<file path="src/rtl/fetch_unit_if.sv">
// Fetch-stage bus bundle: instruction-memory req/ack, decode valid/ready and branch redirect.
// The master modport is the fetch unit; the slave modport is its environment.
interface fetch_unit_if;
    localparam int unsigned XLEN = 64;
    localparam int unsigned ILEN = 32;

    logic            imem_req;
    logic [XLEN-1:0] imem_addr;
    logic            imem_ack;
    logic [ILEN-1:0] imem_data;
    logic            instr_valid;
    logic [ILEN-1:0] instruction;
    logic [XLEN-1:0] instr_pc;
    logic            instr_ready;
    logic            branch_taken;
    logic [XLEN-1:0] branch_pc;
    logic [XLEN-1:0] branch_offset;

    modport master (
        output imem_req, imem_addr, instr_valid, instruction, instr_pc,
        input  imem_ack, imem_data, instr_ready, branch_taken, branch_pc, branch_offset
    );

    modport slave (
        input  imem_req, imem_addr, instr_valid, instruction, instr_pc,
        output imem_ack, imem_data, instr_ready, branch_taken, branch_pc, branch_offset
    );
endinterface

</file>
<file path="src/rtl/fetch_unit.sv">
// Instruction fetch stage: owns the PC, fetches words over req/ack, buffers one
// instruction toward decode and redirects on resolved branches.
module fetch_unit #(
    parameter logic [63:0] RESET_PC = 64'h0
) (
    input  logic         clk,
    input  logic         reset_n,
    fetch_unit_if.master bus
);
    localparam int unsigned XLEN = 64;
    localparam int unsigned ILEN = 32;

    typedef enum logic [1:0] {
        IDLE  = 2'd0,
        FETCH = 2'd1,
        HOLD  = 2'd2,
        DROP  = 2'd3
    } state_e;

    state_e          state_q, state_d;
    logic [XLEN-1:0] pc_q, pc_d;
    logic [XLEN-1:0] req_addr_q, req_addr_d;
    logic [ILEN-1:0] instr_q, instr_d;
    logic [XLEN-1:0] instr_pc_q, instr_pc_d;
    logic            valid_q, valid_d;
    logic            req_q, req_d;
    logic [XLEN-1:0] target_c;

    // Redirect target is word aligned; sum wraps modulo 2^64.
    assign target_c = (bus.branch_pc + bus.branch_offset) & ~XLEN'(3);

    always_ff @(posedge clk or negedge reset_n) begin
        if (!reset_n) state_q <= IDLE;
        else          state_q <= state_d;
    end

    always_comb begin
        state_d = state_q;
        case (state_q)
            IDLE:  state_d = FETCH;
            FETCH: begin
                if (bus.branch_taken) state_d = bus.imem_ack ? FETCH : DROP;
                else if (bus.imem_ack) state_d = HOLD;
            end
            HOLD:  if (bus.branch_taken || bus.instr_ready) state_d = FETCH;
            DROP:  if (bus.imem_ack) state_d = FETCH;
            default: state_d = IDLE;
        endcase
    end

    // Datapath next values; a redirect always outranks a decode handshake.
    always_comb begin
        pc_d       = pc_q;
        req_addr_d = req_addr_q;
        instr_d    = instr_q;
        instr_pc_d = instr_pc_q;
        valid_d    = valid_q;
        case (state_q)
            IDLE: begin
                if (bus.branch_taken) begin
                    pc_d       = target_c;
                    req_addr_d = target_c;
                end else begin
                    req_addr_d = pc_q;
                end
            end
            FETCH: begin
                if (bus.branch_taken) begin
                    pc_d = target_c;
                    if (bus.imem_ack) req_addr_d = target_c;
                end else if (bus.imem_ack) begin
                    instr_d    = bus.imem_data;
                    instr_pc_d = req_addr_q;
                    valid_d    = 1'b1;
                    pc_d       = req_addr_q + XLEN'(4);
                end
            end
            HOLD: begin
                if (bus.branch_taken) begin
                    valid_d    = 1'b0;
                    pc_d       = target_c;
                    req_addr_d = target_c;
                end else if (bus.instr_ready) begin
                    valid_d    = 1'b0;
                    req_addr_d = pc_q;
                end
            end
            DROP: begin
                if (bus.branch_taken) pc_d = target_c;
                if (bus.imem_ack) req_addr_d = bus.branch_taken ? target_c : pc_q;
            end
            default: ;
        endcase
    end

    assign req_d = (state_d == FETCH) || (state_d == DROP);

    always_ff @(posedge clk or negedge reset_n) begin
        if (!reset_n) begin
            pc_q       <= RESET_PC;
            req_addr_q <= RESET_PC;
            instr_q    <= '0;
            instr_pc_q <= '0;
            valid_q    <= 1'b0;
            req_q      <= 1'b0;
        end else begin
            pc_q       <= pc_d;
            req_addr_q <= req_addr_d;
            instr_q    <= instr_d;
            instr_pc_q <= instr_pc_d;
            valid_q    <= valid_d;
            req_q      <= req_d;
        end
    end

    assign bus.imem_req    = req_q;
    assign bus.imem_addr   = req_addr_q;
    assign bus.instr_valid = valid_q;
    assign bus.instruction = instr_q;
    assign bus.instr_pc    = instr_pc_q;
endmodule

</file>
<file path="src/flat_wrapper.sv">
// flat-port wrapper written by rule: the top's interface ports become plain ports
module fetch_unit_flat 
#(
    parameter logic [63:0] RESET_PC = 64'h0
)
  (clk, reset_n, bus_imem_req, bus_imem_addr, bus_instr_valid, bus_instruction, bus_instr_pc, bus_imem_ack, bus_imem_data, bus_instr_ready, bus_branch_taken, bus_branch_pc, bus_branch_offset);
  fetch_unit_if bus_i ();
  input  logic clk;
  input  logic reset_n;
  output wire logic [$bits(bus_i.imem_req)-1:0] bus_imem_req;
  output wire logic [$bits(bus_i.imem_addr)-1:0] bus_imem_addr;
  output wire logic [$bits(bus_i.instr_valid)-1:0] bus_instr_valid;
  output wire logic [$bits(bus_i.instruction)-1:0] bus_instruction;
  output wire logic [$bits(bus_i.instr_pc)-1:0] bus_instr_pc;
  input wire logic [$bits(bus_i.imem_ack)-1:0] bus_imem_ack;
  input wire logic [$bits(bus_i.imem_data)-1:0] bus_imem_data;
  input wire logic [$bits(bus_i.instr_ready)-1:0] bus_instr_ready;
  input wire logic [$bits(bus_i.branch_taken)-1:0] bus_branch_taken;
  input wire logic [$bits(bus_i.branch_pc)-1:0] bus_branch_pc;
  input wire logic [$bits(bus_i.branch_offset)-1:0] bus_branch_offset;
  assign bus_imem_req = bus_i.imem_req;
  assign bus_imem_addr = bus_i.imem_addr;
  assign bus_instr_valid = bus_i.instr_valid;
  assign bus_instruction = bus_i.instruction;
  assign bus_instr_pc = bus_i.instr_pc;
  assign bus_i.imem_ack = bus_imem_ack;
  assign bus_i.imem_data = bus_imem_data;
  assign bus_i.instr_ready = bus_instr_ready;
  assign bus_i.branch_taken = bus_branch_taken;
  assign bus_i.branch_pc = bus_branch_pc;
  assign bus_i.branch_offset = bus_branch_offset;
  fetch_unit #(.RESET_PC(RESET_PC)) u_core (.clk(clk), .reset_n(reset_n), .bus(bus_i));
endmodule
</file>
<file path="config.mk">
export PLATFORM = asap7
export DESIGN_NAME = fetch_unit_flat
export DESIGN_NICKNAME = d
export VERILOG_FILES = /design/src/rtl/fetch_unit_if.sv /design/src/rtl/fetch_unit.sv /design/src/flat_wrapper.sv
export SDC_FILE = /design/constraint.sdc
export NUM_CORES = 1
export LEC_CHECK = 0
export ABC_AREA = 1
export BUFFER_PORTS_ARGS = -buffer_cell BUFx2_ASAP7_75t_R
export CAP_MARGIN = 20
export CELL_PAD_IN_SITES_DETAIL_PLACEMENT = 0
export CELL_PAD_IN_SITES_GLOBAL_PLACEMENT = 1
export CORE_MARGIN = 2.5
export CORE_UTILIZATION = 35
export CORNER = BC
export DETAILED_ROUTE_END_ITERATION = 10
export PLACE_DENSITY_LB_ADDON = 0.15
export SKIP_LAST_GASP = 1
export SLEW_MARGIN = 25
export SYNTH_ARGS = -nofsm -noshare
export SYNTH_HDL_FRONTEND = slang
export SYNTH_SLANG_ARGS = --single-unit
</file>
<file path="constraint.sdc">
# times in ps, capacitances in fF
create_clock -name clk -period 470 [get_ports clk]
set_input_delay 47 -clock clk [delete_from_list [all_inputs] [get_ports clk]]
set_output_delay 47 -clock clk [all_outputs]
set_load 2 [all_outputs]
</file>
<file path="asap7_excerpts/config.mk">
# Excerpt of asap7/config.mk
# A value set with ?= is a default, which the design's own settings replace.
export DONT_USE_CELLS          = *x1p*_ASAP7* *xp*_ASAP7*
export DONT_USE_CELLS          += SDF* ICG*
export IO_PLACER_H             ?= M4
export IO_PLACER_V             ?= M5
export PLACE_DENSITY ?= 0.60
export MIN_ROUTING_LAYER       ?= M2
export MIN_CLK_ROUTING_LAYER   ?= M4
export MAX_ROUTING_LAYER       ?= M7
</file>
<file path="asap7_excerpts/tech.lef">
# Excerpt of asap7/lef/asap7_tech_1x_201209.lef
LAYER M2
  TYPE ROUTING ;
  DIRECTION HORIZONTAL ;
  WIDTH 0.018 ;
  PITCH 0.045 0.036 ;
END M2
LAYER M3
  TYPE ROUTING ;
  DIRECTION VERTICAL ;
  PITCH 0.036 ;
  WIDTH 0.018 ;
END M3
LAYER M4
  TYPE ROUTING ;
  DIRECTION HORIZONTAL ;
  PITCH 0.048 ;
  WIDTH 0.024 ;
END M4
LAYER M5
  TYPE ROUTING ;
  DIRECTION VERTICAL ;
  PITCH 0.048 ;
  WIDTH 0.024 ;
END M5
LAYER M6
  TYPE ROUTING ;
  DIRECTION HORIZONTAL ;
  PITCH 0.064 ;
  WIDTH 0.032 ;
END M6
LAYER M7
  TYPE ROUTING ;
  DIRECTION VERTICAL ;
  PITCH 0.064 ;
  WIDTH 0.032 ;
  TYPE ROUTING ;
  DIRECTION VERTICAL ;
END M7
# Excerpt of asap7/lef/asap7sc7p5t_28_R_1x_220121a.lef
SITE asap7sc7p5t
  CLASS CORE ;
  SIZE 0.054 BY 0.270 ;
END asap7sc7p5t
</file>
<file path="asap7_excerpts/setRC.tcl">
# Excerpt of asap7/setRC.tcl
# kohm/um and fF/um, for estimates until the routed wires are extracted.
set_layer_rc -layer M2 -resistance 4.62311E-02 -capacitance 1.84542E-01
set_layer_rc -layer M3 -resistance 3.63251E-02 -capacitance 1.53955E-01
set_layer_rc -layer M4 -resistance 2.03083E-02 -capacitance 1.89434E-01
set_layer_rc -layer M5 -resistance 1.93005E-02 -capacitance 1.71593E-01
set_layer_rc -layer M6 -resistance 1.18619E-02 -capacitance 1.76146E-01
set_layer_rc -layer M7 -resistance 1.25311E-02 -capacitance 1.47030E-01
set_wire_rc -signal -resistance 3.23151E-02 -capacitance 1.73323E-01
set_wire_rc -clock -resistance 5.13971E-02 -capacitance 1.44549E-01
</file>
<file path="asap7_excerpts/cells.lib">
/* An excerpt, not the whole library; the values are those that the flow read. It holds, for a
   selection of cell families, the type with the most total area after synthesis of the first run.
   Some cells of the worst setup path after synthesis of the first run are included. Some of that
   path's arcs have their delay table, in full. All files have the units and conditions of the
   first. Everything else is left out. */
/* asap7/lib/NLDM/asap7sc7p5t_AO_RVT_FF_nldm_211120.lib.gz */
library (asap7sc7p5t_AO_RVT_FF_nldm_211120) {
  delay_model : table_lookup;
  capacitive_load_unit (1,ff);
  leakage_power_unit : "1pW";
  time_unit : "1ps";
  voltage_unit : "1V";
  input_threshold_pct_fall : 50;
  input_threshold_pct_rise : 50;
  nom_temperature : 0;
  nom_voltage : 0.77;
  output_threshold_pct_fall : 50;
  output_threshold_pct_rise : 50;
  slew_lower_threshold_pct_fall : 10;
  slew_lower_threshold_pct_rise : 10;
  slew_upper_threshold_pct_fall : 90;
  slew_upper_threshold_pct_rise : 90;
  operating_conditions (PVT_0P77V_0C) {
    process : 1;
    temperature : 0;
    voltage : 0.77;
  }
  cell (AOI21x1_ASAP7_75t_R) {
    area : 0.11664;
    leakage_power () {
      value : 80.7926;
    }
    pin (Y) {
      direction : output;
      function : "(!A1 * !B) + (!A2 * !B)";
      max_capacitance : 23.04;
    }
    pin (A1) {
      direction : input;
      capacitance : 1.23979;
      rise_capacitance : 1.22328;
      fall_capacitance : 1.23979;
    }
    pin (A2) {
      direction : input;
      capacitance : 1.08977;
      rise_capacitance : 1.08884;
      fall_capacitance : 1.08977;
    }
    pin (B) {
      direction : input;
      capacitance : 1.24162;
      rise_capacitance : 1.24162;
      fall_capacitance : 1.23913;
    }
  }
}
/* asap7/lib/NLDM/asap7sc7p5t_SIMPLE_RVT_FF_nldm_211120.lib.gz */
library (asap7sc7p5t_SIMPLE_RVT_FF_nldm_250407) {
  lu_table_template (delay_template_7x7) {
    variable_1 : input_net_transition;
    variable_2 : total_output_net_capacitance;
  }
  cell (AND3x1_ASAP7_75t_R) {
    area : 0.08748;
    pin (Y) {
      direction : output;
      function : "(A * B * C)";
      max_capacitance : 46.08;
      timing () {
        related_pin : "C";
        timing_sense : positive_unate;
        timing_type : combinational;
        cell_rise (delay_template_7x7) {
          index_1 ("5, 10, 20, 40, 80, 160, 320");
          index_2 ("0.72, 1.44, 2.88, 5.76, 11.52, 23.04, 46.08");
          values ( \
            "17.1344, 19.7394, 24.1915, 32.1907, 47.435, 77.6336, 137.918", \
            "17.804, 20.4043, 24.8589, 32.8505, 48.1122, 78.3154, 138.603", \
            "19.0026, 21.6116, 26.0782, 34.0846, 49.3432, 79.5548, 139.834", \
            "20.7297, 23.4116, 27.9541, 36.0842, 51.4143, 81.6178, 141.896", \
            "23.4045, 26.1564, 30.7353, 38.9204, 54.353, 84.6764, 144.965", \
            "27.0181, 29.9648, 34.7576, 43.1155, 58.604, 88.9535, 149.403", \
            "31.4445, 34.7351, 39.9432, 48.6956, 64.5387, 95.1238, 155.654" \
          );
        }
      }
    }
    pin (A) {
      direction : input;
      capacitance : 0.653322;
      rise_capacitance : 0.652422;
      fall_capacitance : 0.653322;
    }
    pin (B) {
      direction : input;
      capacitance : 0.612447;
      rise_capacitance : 0.612447;
      fall_capacitance : 0.601276;
    }
    pin (C) {
      direction : input;
      capacitance : 0.645417;
      rise_capacitance : 0.645417;
      fall_capacitance : 0.633478;
    }
  }
  cell (NAND2x2_ASAP7_75t_R) {
    area : 0.1458;
    pin (Y) {
      direction : output;
      function : "(!A) + (!B)";
      max_capacitance : 92.16;
      timing () {
        related_pin : "B";
        timing_sense : negative_unate;
        timing_type : combinational;
        cell_rise (delay_template_7x7) {
          index_1 ("5, 10, 20, 40, 80, 160, 320");
          index_2 ("1.44, 2.88, 5.76, 11.52, 23.04, 46.08, 92.16");
          values ( \
            "6.34255, 8.44249, 12.4331, 20.1678, 35.4578, 65.9191, 126.773", \
            "7.92297, 10.0419, 14.0515, 21.8378, 37.182, 67.673, 128.519", \
            "10.1703, 12.9648, 17.418, 25.23, 40.6147, 71.1516, 132.055", \
            "13.4707, 17.103, 22.9483, 32.1045, 47.5638, 78.1597, 139.102", \
            "18.4065, 23.1983, 30.8732, 42.9056, 61.3501, 92.3147, 153.208", \
            "26.0384, 32.2279, 42.4121, 58.3301, 82.613, 119.963, 181.664", \
            "38.362, 46.5426, 59.8287, 80.7345, 113.105, 162.384, 237.035" \
          );
        }
      }
    }
    pin (A) {
      direction : input;
      capacitance : 2.09909;
      rise_capacitance : 2.09909;
      fall_capacitance : 2.03619;
    }
    pin (B) {
      direction : input;
      capacitance : 2.22176;
      rise_capacitance : 2.21795;
      fall_capacitance : 2.22176;
    }
  }
  cell (NOR2x1_ASAP7_75t_R) {
    area : 0.08748;
    cell_leakage_power : 45.8729;
    leakage_power () {
      value : 45.8729;
    }
    pin (Y) {
      direction : output;
      function : "(!A * !B)";
      max_capacitance : 46.08;
    }
    pin (A) {
      direction : input;
      capacitance : 1.08944;
      rise_capacitance : 1.05275;
      fall_capacitance : 1.08944;
    }
    pin (B) {
      direction : input;
      capacitance : 1.10419;
      rise_capacitance : 1.10419;
      fall_capacitance : 1.10223;
    }
  }
}
/* asap7/lib/NLDM/asap7sc7p5t_SEQ_RVT_FF_nldm_220123.lib */
library (asap7sc7p5t_SEQ_RVT_FF_nldm_220123) {
  lu_table_template (delay_template_7x7) {
    variable_1 : input_net_transition;
    variable_2 : total_output_net_capacitance;
  }
  cell (DFFASRHQNx1_ASAP7_75t_R) {
    area : 0.37908;
    leakage_power () {
      value : 190.671;
    }
    pin (QN) {
      direction : output;
      function : "IQN";
      max_capacitance : 46.08;
      timing () {
        related_pin : "CLK";
        timing_sense : non_unate;
        timing_type : rising_edge;
        cell_rise (delay_template_7x7) {
          index_1 ("5, 10, 20, 40, 80, 160, 320");
          index_2 ("0.72, 1.44, 2.88, 5.76, 11.52, 23.04, 46.08");
          values ( \
            "36.9439, 40.4758, 46.3054, 55.9834, 72.4464, 103.23, 163.707", \
            "38.459, 42.001, 47.8334, 57.5094, 74.0094, 104.727, 165.441", \
            "41.1668, 44.7092, 50.5411, 60.2201, 76.7139, 107.432, 168.159", \
            "45.1073, 48.6359, 54.4694, 64.1477, 80.6348, 111.372, 172.001", \
            "50.24, 53.786, 59.6159, 69.2883, 85.7843, 116.456, 177.253", \
            "56.9003, 60.432, 66.263, 75.9417, 92.3965, 123.158, 183.723", \
            "64.9872, 68.507, 74.3301, 83.9773, 100.474, 131.281, 191.669" \
          );
        }
      }
    }
    pin (CLK) {
      direction : input;
      capacitance : 0.503152;
      rise_capacitance : 0.503152;
      fall_capacitance : 0.502958;
    }
    pin (D) {
      direction : input;
      capacitance : 0.623429;
      rise_capacitance : 0.623429;
      fall_capacitance : 0.620511;
    }
    pin (RESETN) {
      direction : input;
      capacitance : 0.802909;
      rise_capacitance : 0.802909;
      fall_capacitance : 0.800303;
    }
    pin (SETN) {
      direction : input;
      capacitance : 1.16446;
      rise_capacitance : 1.16211;
      fall_capacitance : 1.16446;
    }
    ff (IQN,IQNN) {
      clear : "!SETN";
      clocked_on : "CLK";
      next_state : "!D";
      preset : "!RESETN";
    }
  }
}
</file>
# == Use of the excerpt's cells after synthesis of the first run ==
# synth_cell_usage
lib_cell,count,area_um2
DFFASRHQNx1,227,86.051
NOR2x1,467,40.853
AOI21x1,306,35.692
AND3x1,101,8.835
NAND2x2,7,1.021
other types (38),1680,157.347
total,2788,329.800

# == Worst setup path after synthesis of the first run, arc by arc ==
# OpenSTA, ideal clock, no wires.
# synth_path_start
path_kind,reg-to-reg
launch_clk_at_ps,0.0
# synth_path_arcs
lib_cell,pins,edges,input_slew_ps,output_load_fF,arc_delay_ps,t_out_ps
DFFASRHQNx1,CLK to QN,rise to rise,0.0,4.34,49.7,49.7
NOR2x2,A to Y,rise to fall,35.8,3.47,17.0,66.7
AND2x4,A to Y,fall to fall,19.1,3.32,19.3,86.0
NAND2x2,B to Y,fall to rise,7.9,5.06,12.4,98.4
NOR2x2,B to Y,rise to fall,22.0,7.30,18.1,116.5
NAND3x2,A to Y,fall to rise,23.0,5.72,19.3,135.8
NOR2x2,B to Y,rise to fall,28.2,11.06,24.6,160.4
NAND3x2,A to Y,fall to rise,32.9,8.23,26.0,186.4
NOR2x2,B to Y,rise to fall,35.3,5.06,17.8,204.2
NAND2x2,B to Y,fall to rise,21.0,1.72,10.9,215.1
AND3x1,C to Y,rise to rise,12.4,1.08,19.4,234.5
OAI21x1,A2 to Y,rise to fall,11.2,1.24,8.4,242.8
AOI21x1,A1 to Y,fall to rise,11.2,0.62,7.9,250.8
# synth_path_end
arrival_time_ps,250.8
required_time_ps,455.0
slack_ps,204.3

==> results of run 1 <==
[Yosys cell counts, types with 10 or more instances]
master	number	area [sq um]
DFFASRHQNx1_ASAP7_75t_R	227	86.1
XNOR2x2_ASAP7_75t_R	41	6.58
NOR2x1_ASAP7_75t_R	467	40.9
NOR3x1_ASAP7_75t_R	10	1.60
AND3x1_ASAP7_75t_R	101	8.84
XOR2x2_ASAP7_75t_R	96	15.4
OR4x1_ASAP7_75t_R	11	1.12
NOR2x2_ASAP7_75t_R	11	1.60
OA21x2_ASAP7_75t_R	78	7.96
INVx1_ASAP7_75t_R	374	16.4
INVx2_ASAP7_75t_R	12	0.700
AOI21x1_ASAP7_75t_R	306	35.7
BUFx2_ASAP7_75t_R	81	5.90
NAND3x1_ASAP7_75t_R	28	4.49
NAND2x1_ASAP7_75t_R	332	29.0
AOI22x1_ASAP7_75t_R	39	5.69
AO21x1_ASAP7_75t_R	203	17.8
AND2x2_ASAP7_75t_R	38	3.32
OAI21x1_ASAP7_75t_R	262	30.6
[power groups by stage]
| stage | Combinational (mW) | Clock [mW] | Sequential (mW) |
|---|---|---|---|
| global route | 3.26 | 0.610 | 1.63 |
| global placement | 3.08 | 0 | 1.62 |
| CTS | 3.11 | 0.589 | 1.61 |
| detailed placement | 3.10 | 0 | 1.62 |
| floorplan | 2.44 | 0 | 1.57 |
| finish | 3.09 | 0.577 | 1.61 |
[placed cells by master, fill, tap and decap left out, types with 7 or more instances in the layout]
cell type	instances
OR4x1_ASAP7_75t_R	11
XOR2x2_ASAP7_75t_R	96
BUFx16f_ASAP7_75t_R	18
NAND2x1_ASAP7_75t_R	332
AND4x1_ASAP7_75t_R	8
BUFx6f_ASAP7_75t_R	10
OA21x2_ASAP7_75t_R	78
AO21x1_ASAP7_75t_R	203
XNOR2x2_ASAP7_75t_R	41
NAND2x2_ASAP7_75t_R	7
TIEHIx1_ASAP7_75t_R	227
NAND3x1_ASAP7_75t_R	28
INVx2_ASAP7_75t_R	13
NOR3x1_ASAP7_75t_R	10
NOR2x1_ASAP7_75t_R	466
BUFx3_ASAP7_75t_R	10
DFFASRHQNx1_ASAP7_75t_R	227
BUFx2_ASAP7_75t_R	358
AOI22x1_ASAP7_75t_R	39
AND3x1_ASAP7_75t_R	100
AND2x2_ASAP7_75t_R	38
OA22x2_ASAP7_75t_R	8
INVx1_ASAP7_75t_R	371
NOR2x2_ASAP7_75t_R	12
OAI21x1_ASAP7_75t_R	262
AOI21x1_ASAP7_75t_R	306
[flip-flops by register name, summed over array words and instances, names as in the netlist]
signal and cells:
u_core.bus.instruction 32, u_core.bus.imem_addr 64, u_core.bus.instr_valid 1, u_core.pc_q 64
u_core.bus.instr_pc 64, u_core.state_q 2
[cell families after synthesis]
| logic type | count (synthesis) | synth area share, % |
|---|---|---|
| AO/OA/AOI/OAI | 901 | 30.2 |
| XOR/XNOR | 138 | 6.72 |
| adder cells (fa/ha/maj) | 1 | 0.0398 |
| buffers and inverters | 492 | 8.02 |
| flip-flops | 227 | 26.1 |
| other | 1 | 0.0133 |
| AND/OR/NAND/NOR | 1028 | 28.9 |
[final timing paths]
path / start / endpoint / slack [ps] / cells after the start
min reg2reg: u_core.pc_q[10] / u_core.pc_q[10] / 39 / 1
max: u_core.bus.imem_addr[2] / u_core.pc_q[51] / 153 / 12
min: bus_imem_data[30] / u_core.bus.instruction[30] / 5 / 3
max reg2reg: u_core.bus.imem_addr[2] / u_core.pc_q[51] / 153 / 12
min in group asynchronous: reset_n / u_core.bus.instr_pc[53] / 9 / 3
max in group asynchronous: reset_n / u_core.pc_q[4] / 312 / 5
[worst register-to-register path, stage delays in order, from the launching register on]
cell and delay (ps):
DFFASRHQNx1_ASAP7_75t_R 57, NOR2x2_ASAP7_75t_R 20, AND2x4_ASAP7_75t_R 21, NAND2x2_ASAP7_75t_R 14, NOR2x2_ASAP7_75t_R 20, NAND3x2_ASAP7_75t_R 25, NOR2x2_ASAP7_75t_R 28, NAND3x2_ASAP7_75t_R 27
NOR2x2_ASAP7_75t_R 25, AND2x2_ASAP7_75t_R 27, NOR3x1_ASAP7_75t_R 14, OAI21x1_ASAP7_75t_R 11, AOI21x1_ASAP7_75t_R 10
[layout make-up]
cell class	instances	area [sq um]	share of cell area, %
timing repair buffer	385	30.5	8.13
tap	281	8.19	2.19
clock buffer	18	4.96	1.32
tie	227	9.93	2.65
sequential	227	86.1	23.0
inverter	388	17.3	4.61
multi-input combinational	2068	217	58.0
clock inverter	5	0.452	0.121
[per-layer routing]
layer | vias to the layer above | share of wire, % | GRT usage, %
M1 | 9844 | - | -
M2 | 14446 | 43 | 21.6
M3 | 1188 | 45 | 16.8
M4 | 190 | 8.7 | 2.68
M5 | 0 | 3.6 | 1.96
M6 | 0 | 0 | 0
M7 | - | 0 | 0
[stage by stage]
step	util [%]	cells	power [mW]	cell area, sq um	hold WS [ps]
4_1_cts	40.3	3592	5.31	373	1.01
6_report	40.5	3599	5.28	375	4.68
5_1_grt	40.5	3599	5.50	375	0.367
3_3_place_gp	39.4	3536	4.70	365	38.9
2_1_floorplan	-	3014	4.00	340	30.1
3_5_place_dp	39.4	3536	4.73	365	39.4
[repair_timing]
item	CTS	global route
hold endpoints to repair	34	9
gates resized for setup	0	0
hold buffers	33	1
==> impl_results.rst, run 1 <==
.. list-table::
   :header-rows: 1

   * - Metric
     - Value
   * - Run status
     - finished clean
   * - Overflow left after global routing
     - 0
   * - Kind of launch point of the worst setup path
     - flip-flop
   * - Hold crit path type
     - primary input to flip-flop
   * - Total Routed Length
     - between 9 and 10 mm
   * - Core Area
     - 926 sq um
   * - Clock tree root buffer cell
     - BUFx8_ASAP7_75t_R
   * - Sink Count
     - approximately 230
   * - Most common cell on crit path
     - NOR2x2_ASAP7_75t_R
   * - Required time of the critical path
     - between 500 and 600 ps
   * - Skew-Pair Late Insertion Delay
     - between 60 and 70 ps
   * - Arrival time of data at the critical path endpoint
     - between 300 and 400 ps
   * - #FFs+latches synth
     - between 200 and 250
   * - Warning count from the yosys run
     - 1
   * - Number of buffers created by CTS
     - 14
   * - Setup tns final
     - 0 ps
   * - Wire length the detailed router placed on M2
     - 4.14 mm
   * - CP top delay family
     - simple AND/OR/NAND/NOR gates
   * - Sequential-to-total area share from yosys stat
     - about a quarter
   * - Maximum number of buffers from clock root to sink
     - 3
   * - Critical path, cell by cell
     - NOR2x2 > AND2x4 > NAND2x2 > NOR2x2 > NAND3x2 > NOR2x2 > NAND3x2 > NOR2x2 > AND2x2 > NOR3x1 > OAI21x1 > AOI21x1
   * - RSZ-0062 raised after global routing
     - no
   * - Largest net degree at the start of global routing
     - ~110
   * - Worst vdd ir
     - between 4000 and 5000 uV
   * - Power density cells
     - between 10000 and 15000 mW/mm^2
   * - Achievable clock frequency
     - between 3 and 4 GHz
   * - Routed wire length on M3
     - 4.40 mm
   * - Register share of total power
     - between 30% and 40%
   * - Per-cell routed wire length
     - between 2 and 3 um
   * - Die Outline Area
     - approximately 0.0013 sq mm
   * - Residual DRC
     - 0
   * - Detailed-route vias per instance
     - between 7 and 8
   * - Final Hold Vio Count
     - 0
   * - Number of global-route vias before repair
     - approximately 24k
   * - Remaining max-slew budget at the tightest pin
     - between 30 and 40%
   * - Wire length of the first global-routing pass
     - approximately 14 mm
   * - Clk pwr share
     - between 10% and 20%
   * - Antenna fix cells
     - 0
   * - Post-CTS repair timing setup buffer count
     - 0
   * - Leak pwr
     - a little under 200 nW
   * - Hpwl dp
     - 7.98 mm
   * - Vias
     - 25.7k
   * - Ports placed on the boundary
     - 327
   * - Combinational fraction of design power
     - between 50 and 60%
   * - Sw power
     - roughly 2.4 mW
   * - Placement Setup Slack
     - roughly 140 ps
   * - Number of cells produced by synthesis
     - 2788
   * - Clock-pin slew of the registers on the worst-case setup and hold paths
     - around 15 ps
   * - Min cycle time layout
     - around 320 ps
   * - TritonCTS clock tree
     - done
   * - Initial core utilization
     - between 30% and 40%
   * - Total routing usage reported by global routing
     - under 10%
   * - First-pass iteration count of the detailed router
     - 4
   * - Floorplan row count
     - ~110
   * - Final worst path period share
     - roughly two thirds
   * - Max_cap viols
     - 0
   * - Setup slack of the critical path after layout
     - about 150 ps
   * - Category of the most critical setup path
     - flip-flop to flip-flop
   * - Fill cells
     - 4932
   * - Average cell area after synthesis
     - 0.118 sq um
   * - Buffer and inverter count on the worst path
     - 0
   * - Slowest stage delay, CP
     - ~57 ps
   * - Switching share of total power
     - between 40% and 50%
   * - Maximum level of the CTS H-tree
     - 1
   * - Amount of wire on M4 after detailed routing
     - approximately 840 um
   * - Max-slew violation count
     - 0
   * - Prevailing post-synth register cell
     - DFFASRHQNx1_ASAP7_75t_R
   * - Cell internal power dissipation
     - between 2 and 3 mW
   * - Die height
     - 35.7 um
   * - First DRT Iteration DRCs
     - approximately 400
   * - Slowest-stage cell, CP
     - DFFASRHQNx1_ASAP7_75t_R
   * - Port-buffer cells
     - 326
   * - Global placement routability congestion
     - 0.619
   * - Tightest Pin Transition
     - between 200 and 250 ps
   * - Post-synthesis instance area
     - ~330 sq um
   * - Post-detailed-route count of antenna-violating nets
     - 0
   * - Die X-Extent
     - 35.7 um
   * - Library cells used by synthesis
     - 43
   * - Peak fanout along the critical path
     - 8
   * - Total number of nets in the final design
     - 3476
   * - Endpoint kind of the worst setup timing path
     - flip-flop
   * - Count of endpoints failing setup in the final report
     - 0
   * - Growth of design area from synthesis to finish
     - 13.6%
   * - Clock Skew
     - between 7 and 8 ps
   * - Asr flop ratio synth
     - between 90% and 100%
   * - Fraction of final layout cells sized beyond drive strength 1
     - 21.6%
No activity file was read; power rests on OpenSTA's default activity.
==> run 2, diff against run 1 <==
==> constraint.sdc (replaced) <==
# times in ps, capacitances in fF
create_clock -name clk -period 300 [get_ports clk]
set_input_delay 30 -clock clk [delete_from_list [all_inputs] [get_ports clk]]
set_output_delay 30 -clock clk [all_outputs]
set_load 2 [all_outputs]
==> run 2 against run 1 <==
Clock power grew 56%. Register-to-register slack lost 150 ps. Final cell count grew 3.0%. Power grew 60%. Non-clock buffer count grew 108. Design area grew 2.2%. Global-route usage grew 0.33 points. Worst hold slack gained 6.6 ps.
==> impl_results.rst, run 2 (same netlist as run 1, synthesis figures left out) <==
.. list-table::
   :header-rows: 1

   * - Metric
     - Value
   * - Run status
     - finished clean
   * - Number of buffers created by CTS
     - 14
   * - Register-to-register path setup slack
     - between 7 and 8 ps
   * - Remaining max-slew budget at the tightest pin
     - 46.6%
   * - Hpwl dp
     - roughly 8.3 mm
   * - Vias
     - around 26k
   * - Clock tree root buffer cell
     - BUFx8_ASAP7_75t_R
   * - Largest net degree at the start of global routing
     - about 110
   * - Category of the most critical setup path
     - flip-flop to flip-flop
   * - Port-buffer cells
     - 326
   * - Skew-Pair Late Insertion Delay
     - 68 ps
   * - Sink Count
     - roughly 230
   * - Final core utilization
     - between 40% and 50%
   * - Overflow left after global routing
     - 0
   * - Endpoint kind of the worst setup timing path
     - flip-flop
   * - Total routing usage reported by global routing
     - a little over 9%
   * - Required time of the critical path
     - between 300 and 400 ps
   * - Power density cells
     - between 20000 and 25000 mW/mm^2
   * - Antenna fix cells
     - 0
   * - Worst vdd ir
     - roughly 6500 uV
   * - Wire length of the first global-routing pass
     - between 10 and 15 mm
   * - Ports placed on the boundary
     - 327
   * - Setup tns final
     - 0 ps
   * - Tightest Pin Transition
     - between 150 and 200 ps
   * - Kind of launch point of the worst setup path
     - flip-flop
   * - Initial core utilization
     - roughly 36%
   * - Clock-pin slew of the registers on the worst-case setup and hold paths
     - 15 ps
   * - Maximum number of buffers from clock root to sink
     - 3
   * - TritonCTS clock tree
     - done
   * - Floorplan row count
     - 112
   * - Most common cell after layout, fill and taps aside
     - NOR2x1_ASAP7_75t_R
   * - Maximum level of the CTS H-tree
     - 1
   * - Die Outline Area
     - 0.00127 sq mm
   * - Total number of nets in the final design
     - 3584
   * - Residual DRC
     - 0
   * - Fraction of final layout cells sized beyond drive strength 1
     - between 20% and 30%
   * - Global placement routability congestion
     - 0.640
   * - Total Routed Length
     - ~10 mm
   * - Leak pwr
     - just under 200 nW
   * - Min cycle time layout
     - a little under 300 ps
   * - Final worst path period share
     - a little over nine tenths
   * - Achievable clock frequency
     - between 3 and 4 GHz
   * - First DRT Iteration DRCs
     - ~460
   * - Growth of design area from synthesis to finish
     - 16.1%
   * - Post-detailed-route count of antenna-violating nets
     - 0
   * - Peak fanout along the critical path
     - 6
   * - Clock Skew
     - 9.04 ps
   * - Count of endpoints failing setup in the final report
     - 0
   * - Per-cell routed wire length
     - ~2.7 um
   * - Core Area
     - about 930 sq um
   * - First-pass iteration count of the detailed router
     - 4
   * - RSZ-0062 raised after global routing
     - yes
   * - Detailed-route vias per instance
     - 7.14
   * - Max_cap viols
     - 0
   * - Die X-Extent
     - roughly 36 um
   * - Hold crit path type
     - primary input to flip-flop
   * - Number of global-route vias before repair
     - ~24k
   * - Max-slew violation count
     - 0
   * - Die height
     - between 30 and 40 um
   * - Final Hold Vio Count
     - 0
   * - Arrival time of data at the critical path endpoint
     - around 340 ps
   * - Top library cells by usage in the layout, fill and taps aside
     - 466 x NOR2x1_ASAP7_75t_R, 428 x BUFx2_ASAP7_75t_R, 371 x INVx1_ASAP7_75t_R
==> run 2: cell count changes in the layout (fill, tap and decap cells not counted) <==
| cell | delta |
|---|---|
| BUFx2_ASAP7_75t_R | +70 |
| BUFx3_ASAP7_75t_R | +33 |
| BUFx6f_ASAP7_75t_R | +9 |
| INVx3_ASAP7_75t_R | +4 |
| BUFx16f_ASAP7_75t_R | -3 |
| BUFx8_ASAP7_75t_R | -2 |
| INVx4_ASAP7_75t_R | -2 |
| INVx5_ASAP7_75t_R | -2 |
| BUFx12_ASAP7_75t_R | +1 |
==> run 2: area by class of cell <==
| cell class | count | area, sq um |
|---|---|---|
| flip-flops and latches | 227 | 86.1 |
| well taps | 281 | 8.19 |
| tie cells | 227 | 9.93 |
| clock buffers | 18 | 4.91 |
| clock inverters | 5 | 0.365 |
| repair buffers | 493 | 38.7 |
| fillers | 4992 | 543 |
| multi-input cells | 2068 | 217 |
| inverters | 388 | 17.3 |
==> run 2: power breakdown <==
| part | switching [mW] | leakage [nW] | total (mW) | internal [mW] |
|---|---|---|---|---|
| clock | 0.431 | 5.12 | 0.898 | 0.467 |
| sequential | 0.506 | 26.5 | 2.49 | 1.99 |
| combinational | 2.94 | 167 | 5.06 | 2.12 |
| total | 3.87 | 199 | 8.45 | 4.57 |
==> run 2: worst paths after layout <==
| check | cells after the start | startpoint | to |
|---|---|---|---|
| worst max-delay path | 13 | u_core.bus.imem_addr[3] | u_core.pc_q[47] |
| worst min-delay path | 5 | bus_imem_data[29] | u_core.bus.instruction[29] |
| worst max register to register | 13 | u_core.bus.imem_addr[3] | u_core.pc_q[47] |
| worst min register to register | 1 | u_core.pc_q[11] | u_core.pc_q[11] |
| max in group asynchronous | 4 | reset_n | u_core.bus.instruction[10] |
| min in group asynchronous | 4 | reset_n | u_core.state_q[1] |
==> run 2: critical path: stages, from the launching register on <==
cell and delay, ps:
DFFASRHQNx1_ASAP7_75t_R 49, NOR2x2_ASAP7_75t_R 15, AND2x4_ASAP7_75t_R 17, NAND2x2_ASAP7_75t_R 12, NOR2x2_ASAP7_75t_R 17, NAND3x2_ASAP7_75t_R 24
NOR2x2_ASAP7_75t_R 26, NAND3x2_ASAP7_75t_R 32, NOR2x2_ASAP7_75t_R 20, NAND2x2_ASAP7_75t_R 14, NAND2x1_ASAP7_75t_R 9, AOI21x1_ASAP7_75t_R 10
OAI21x1_ASAP7_75t_R 10, AOI21x1_ASAP7_75t_R 10
==> run 2: per-layer routing <==
metal	wire length, um	vias up	global-route usage (%)
M1	-	10061	-
M2	4180	14859	22.3
M3	4470	1326	17.2
M4	944	226	2.76
M5	461	2	2.58
M6	0	2	0
M7	2	-	0
==> run 2: stage by stage <==
stage | instances | power, mW | area (sq um) | setup slack (ps) | hold WS [ps]
detailed placement | 3567 | 7.45 | 368 | 9.87 | 36.2
global placement | 3567 | 7.41 | 368 | 11.5 | 36.9
finish | 3707 | 8.45 | 383 | 7.64 | 11.3
floorplan | 3014 | 6.27 | 340 | 34.3 | 13.1
CTS | 3693 | 8.46 | 381 | 1.37 | 5.24
global route | 3707 | 8.79 | 383 | -2.27 | 7.70
==> run 2: repair_timing <==
| action | 4_1_cts | 5_1_grt |
|---|---|---|
| hold endpoints to repair | 69 | 0 |
| setup buffers | 0 | 11 |
| hold buffers | 103 | 0 |
| endpoints found under the setup margin | 0 | 19 |
| gates resized for setup | 0 | 0 |
==> run 3, diff against run 2 <==
--- a/config.mk
+++ b/config.mk
@@ -6,7 +6,6 @@
 export NUM_CORES = 1
 export LEC_CHECK = 0
 export ABC_AREA = 1
-export BUFFER_PORTS_ARGS = -buffer_cell BUFx2_ASAP7_75t_R
 export CAP_MARGIN = 20
 export CELL_PAD_IN_SITES_DETAIL_PLACEMENT = 0
 export CELL_PAD_IN_SITES_GLOBAL_PLACEMENT = 1
@@ -14,6 +13,7 @@
 export CORE_UTILIZATION = 35
 export CORNER = BC
 export DETAILED_ROUTE_END_ITERATION = 10
+export DONT_BUFFER_PORTS = 1
 export PLACE_DENSITY_LB_ADDON = 0.15
 export SKIP_LAST_GASP = 1
 export SLEW_MARGIN = 25
==> run 3 against run 2 <==
Combinational power fell by 8.7%. Die area did not move. Worst setup slack got worse by 6.6 ps. Sequential cell count did not move. Worst hold slack got worse by 6.5 ps.
==> impl_results.rst, run 3 (same netlist as run 1, synthesis figures left out) <==
.. list-table::
   :header-rows: 1

   * - Metric
     - Value
   * - Run status
     - finished clean
   * - Port-buffer cells
     - 0
   * - Amount of wire on M4 after detailed routing
     - approximately 1.1 mm
   * - Core Area
     - 926 sq um
   * - Clock tree root buffer cell
     - BUFx8_ASAP7_75t_R
   * - Maximum level of the CTS H-tree
     - 1
   * - Arrival time of data at the critical path endpoint
     - 356 ps
   * - Antenna fix cells
     - 0
   * - Post-detailed-route count of antenna-violating nets
     - 0
   * - Residual DRC
     - 0
   * - Floorplan row count
     - 112
   * - Skew-Pair Late Insertion Delay
     - approximately 67 ps
   * - Die X-Extent
     - 35.7 um
   * - Final Hold Vio Count
     - 0
   * - Final worst path period share
     - between 90 and 100%
   * - RSZ-0062 raised after global routing
     - yes
   * - Number of cell instances on the worst register-to-register path
     - 14
   * - Wire length the detailed router placed on M2
     - ~4.1 mm
   * - Die Outline Area
     - approximately 0.0013 sq mm
   * - Die height
     - between 30 and 40 um
   * - Largest net degree at the start of global routing
     - 94
   * - Startpoint of the worst hold path
     - bus_imem_ack
   * - Kind of launch point of the worst setup path
     - flip-flop
   * - Worst hold path stage count
     - 2
   * - Endpoint kind of the worst setup timing path
     - flip-flop
   * - Peak fanout along the critical path
     - 6
   * - Initial core utilization
     - 35.6%
   * - TritonCTS clock tree
     - done
   * - Total routing usage reported by global routing
     - 9.10%
   * - Category of the most critical setup path
     - flip-flop to flip-flop
   * - Leak pwr
     - between 150 and 200 nW
   * - Fraction of final layout cells sized beyond drive strength 1
     - approximately 18%
   * - Top library cells by usage in the layout, fill and taps aside
     - 466 x NOR2x1_ASAP7_75t_R, 371 x INVx1_ASAP7_75t_R, 331 x NAND2x1_ASAP7_75t_R
   * - Required time of the critical path
     - around 360 ps
   * - Number of global-route vias before repair
     - between 20k and 25k
   * - Clock-pin slew of the registers on the worst-case setup and hold paths
     - roughly 14 ps
   * - Vias
     - between 20k and 30k
   * - Wire length of the first global-routing pass
     - roughly 14 mm
   * - Remaining max-slew budget at the tightest pin
     - 25.3%
   * - Total Routed Length
     - around 10 mm
   * - Clock Skew
     - about 7.5 ps
   * - Detailed-route vias per instance
     - approximately 7.3
   * - Growth of design area from synthesis to finish
     - 10.4%
   * - Number of buffers created by CTS
     - 14
   * - Min cycle time layout
     - between 200 and 300 ps
   * - Overflow left after global routing
     - 0
   * - Count of endpoints failing setup in the final report
     - 0
   * - Sink Count
     - approximately 230
   * - Tightest Pin Transition
     - around 240 ps
   * - Most common cell after layout, fill and taps aside
     - NOR2x1_ASAP7_75t_R
   * - Final core utilization
     - between 30% and 40%
   * - Max-slew violation count
     - 0
   * - End point of the worst hold path
     - u_core.bus.instr_pc[21]
   * - Hpwl dp
     - between 8 and 9 mm
   * - First-pass iteration count of the detailed router
     - 4
   * - Power density cells
     - 22100 mW/mm^2
   * - Worst vdd ir
     - approximately 7700 uV
   * - Start of the worst register-to-register path
     - u_core.bus.imem_addr[3]
   * - Maximum number of buffers from clock root to sink
     - 3
   * - Total number of nets in the final design
     - roughly 3.3k
   * - Ports placed on the boundary
     - roughly 330
   * - Max_cap viols
     - 0
   * - Power Total
     - about 8.1 mW
   * - Hold crit path type
     - primary input to flip-flop
   * - Endpoint of the lowest-slack register-to-register path
     - u_core.pc_q[54]
   * - Global placement routability congestion
     - about 0.62
   * - Per-cell routed wire length
     - approximately 2.9 um
   * - Routed wire length on M3
     - 4.51 mm
   * - Achievable clock frequency
     - between 3 and 4 GHz
   * - First DRT Iteration DRCs
     - about 350
   * - Register-to-register path setup slack
     - around 1.1 ps
-- run 3: cell types whose count changed in the layout (fill, tap and decap cells not counted), moves of 2 or more --
cell and delta:
BUFx3_ASAP7_75t_R +14, BUFx8_ASAP7_75t_R +2, BUFx24_ASAP7_75t_R +2, BUFx16f_ASAP7_75t_R -2, INVx3_ASAP7_75t_R -4, BUFx6f_ASAP7_75t_R -5, BUFx2_ASAP7_75t_R -284
-- run 3: repair_timing --
action | 4_1_cts | 5_1_grt
endpoints found under the hold margin | 157 | 11
setup buffers | 0 | 19
hold buffers | 139 | 4
endpoints found under the setup margin | 0 | 17
-- run 3: worst max path at each step --
stage / start / to / slack [ps] / cells past startpoint
6_report: u_core.bus.imem_addr[3] / u_core.pc_q[54] / 1 / 14
5_1_grt: u_core.bus.imem_addr[3] / u_core.pc_q[54] / -7 / 14
4_1_cts: u_core.bus.imem_addr[3] / u_core.pc_q[47] / 3 / 13
3_5_place_dp: u_core.bus.imem_addr[3] / u_core.pc_q[47] / 9 / 13
3_3_place_gp: u_core.bus.imem_addr[3] / u_core.pc_q[47] / 13 / 13
2_1_floorplan: u_core.bus.imem_addr[2] / u_core.pc_q[46] / 34 / 12
-- run 3: final cells by class --
class / instances / area [sq um]
clock buffers: 20 / 5.16
clock inverters: 4 / 0.787
fillers: 4715 / 562
inverters: 388 / 17.3
multi-input cells: 2068 / 218
flip-flops and latches: 227 / 86.1
well taps: 281 / 8.19
tie cells: 227 / 9.93
repair buffers: 219 / 19.1
-- run 3: report_power, final --
group / total [mW] / leakage, nW / internal, mW / switching [mW]
combinational: 4.62 / 156 / 1.82 / 2.79
clock: 0.931 / 5.40 / 0.488 / 0.443
sequential: 2.51 / 26.5 / 1.99 / 0.522
-- run 3: critical path, cell delays in order (launching register included) --
cell	delay [ps]
DFFASRHQNx1_ASAP7_75t_R	51
NOR2x2_ASAP7_75t_R	16
AND2x4_ASAP7_75t_R	18
NAND2x2_ASAP7_75t_R	12
NOR2x2_ASAP7_75t_R	19
NAND3x2_ASAP7_75t_R	25
NOR2x2_ASAP7_75t_R	25
NAND3x2_ASAP7_75t_R	27
BUFx6f_ASAP7_75t_R	19
INVx4_ASAP7_75t_R	5
AO21x1_ASAP7_75t_R	16
NAND2x1_ASAP7_75t_R	9
NOR2x1_ASAP7_75t_R	16
OAI21x1_ASAP7_75t_R	12
AOI21x1_ASAP7_75t_R	10
-- run 3: routing by layer --
layer / vias up / share of wire, % / GRT usage [%]
M6: 0 / 0 / 0
M5: 4 / 3.6 / 1.97
M4: 197 / 11 / 3.51
M2: 14211 / 41 / 21.7
M7: - / 0 / 0
M3: 1305 / 45 / 17.2
M1: 9514 / - / -
-- run 3: per-stage QoR --
stage,hold slack (ps),area (sq um),setup TNS [ps],instances,setup WS (ps)
3_3_place_gp,33.1,345,0,3245,12.8
2_1_floorplan,13.1,340,0,3014,34.3
6_report,4.85,364,0,3434,1.07
5_1_grt,4.42,364,-40.2,3434,-6.75
3_5_place_dp,33.2,345,0,3245,8.84
4_1_cts,3.37,361,0,3408,2.60
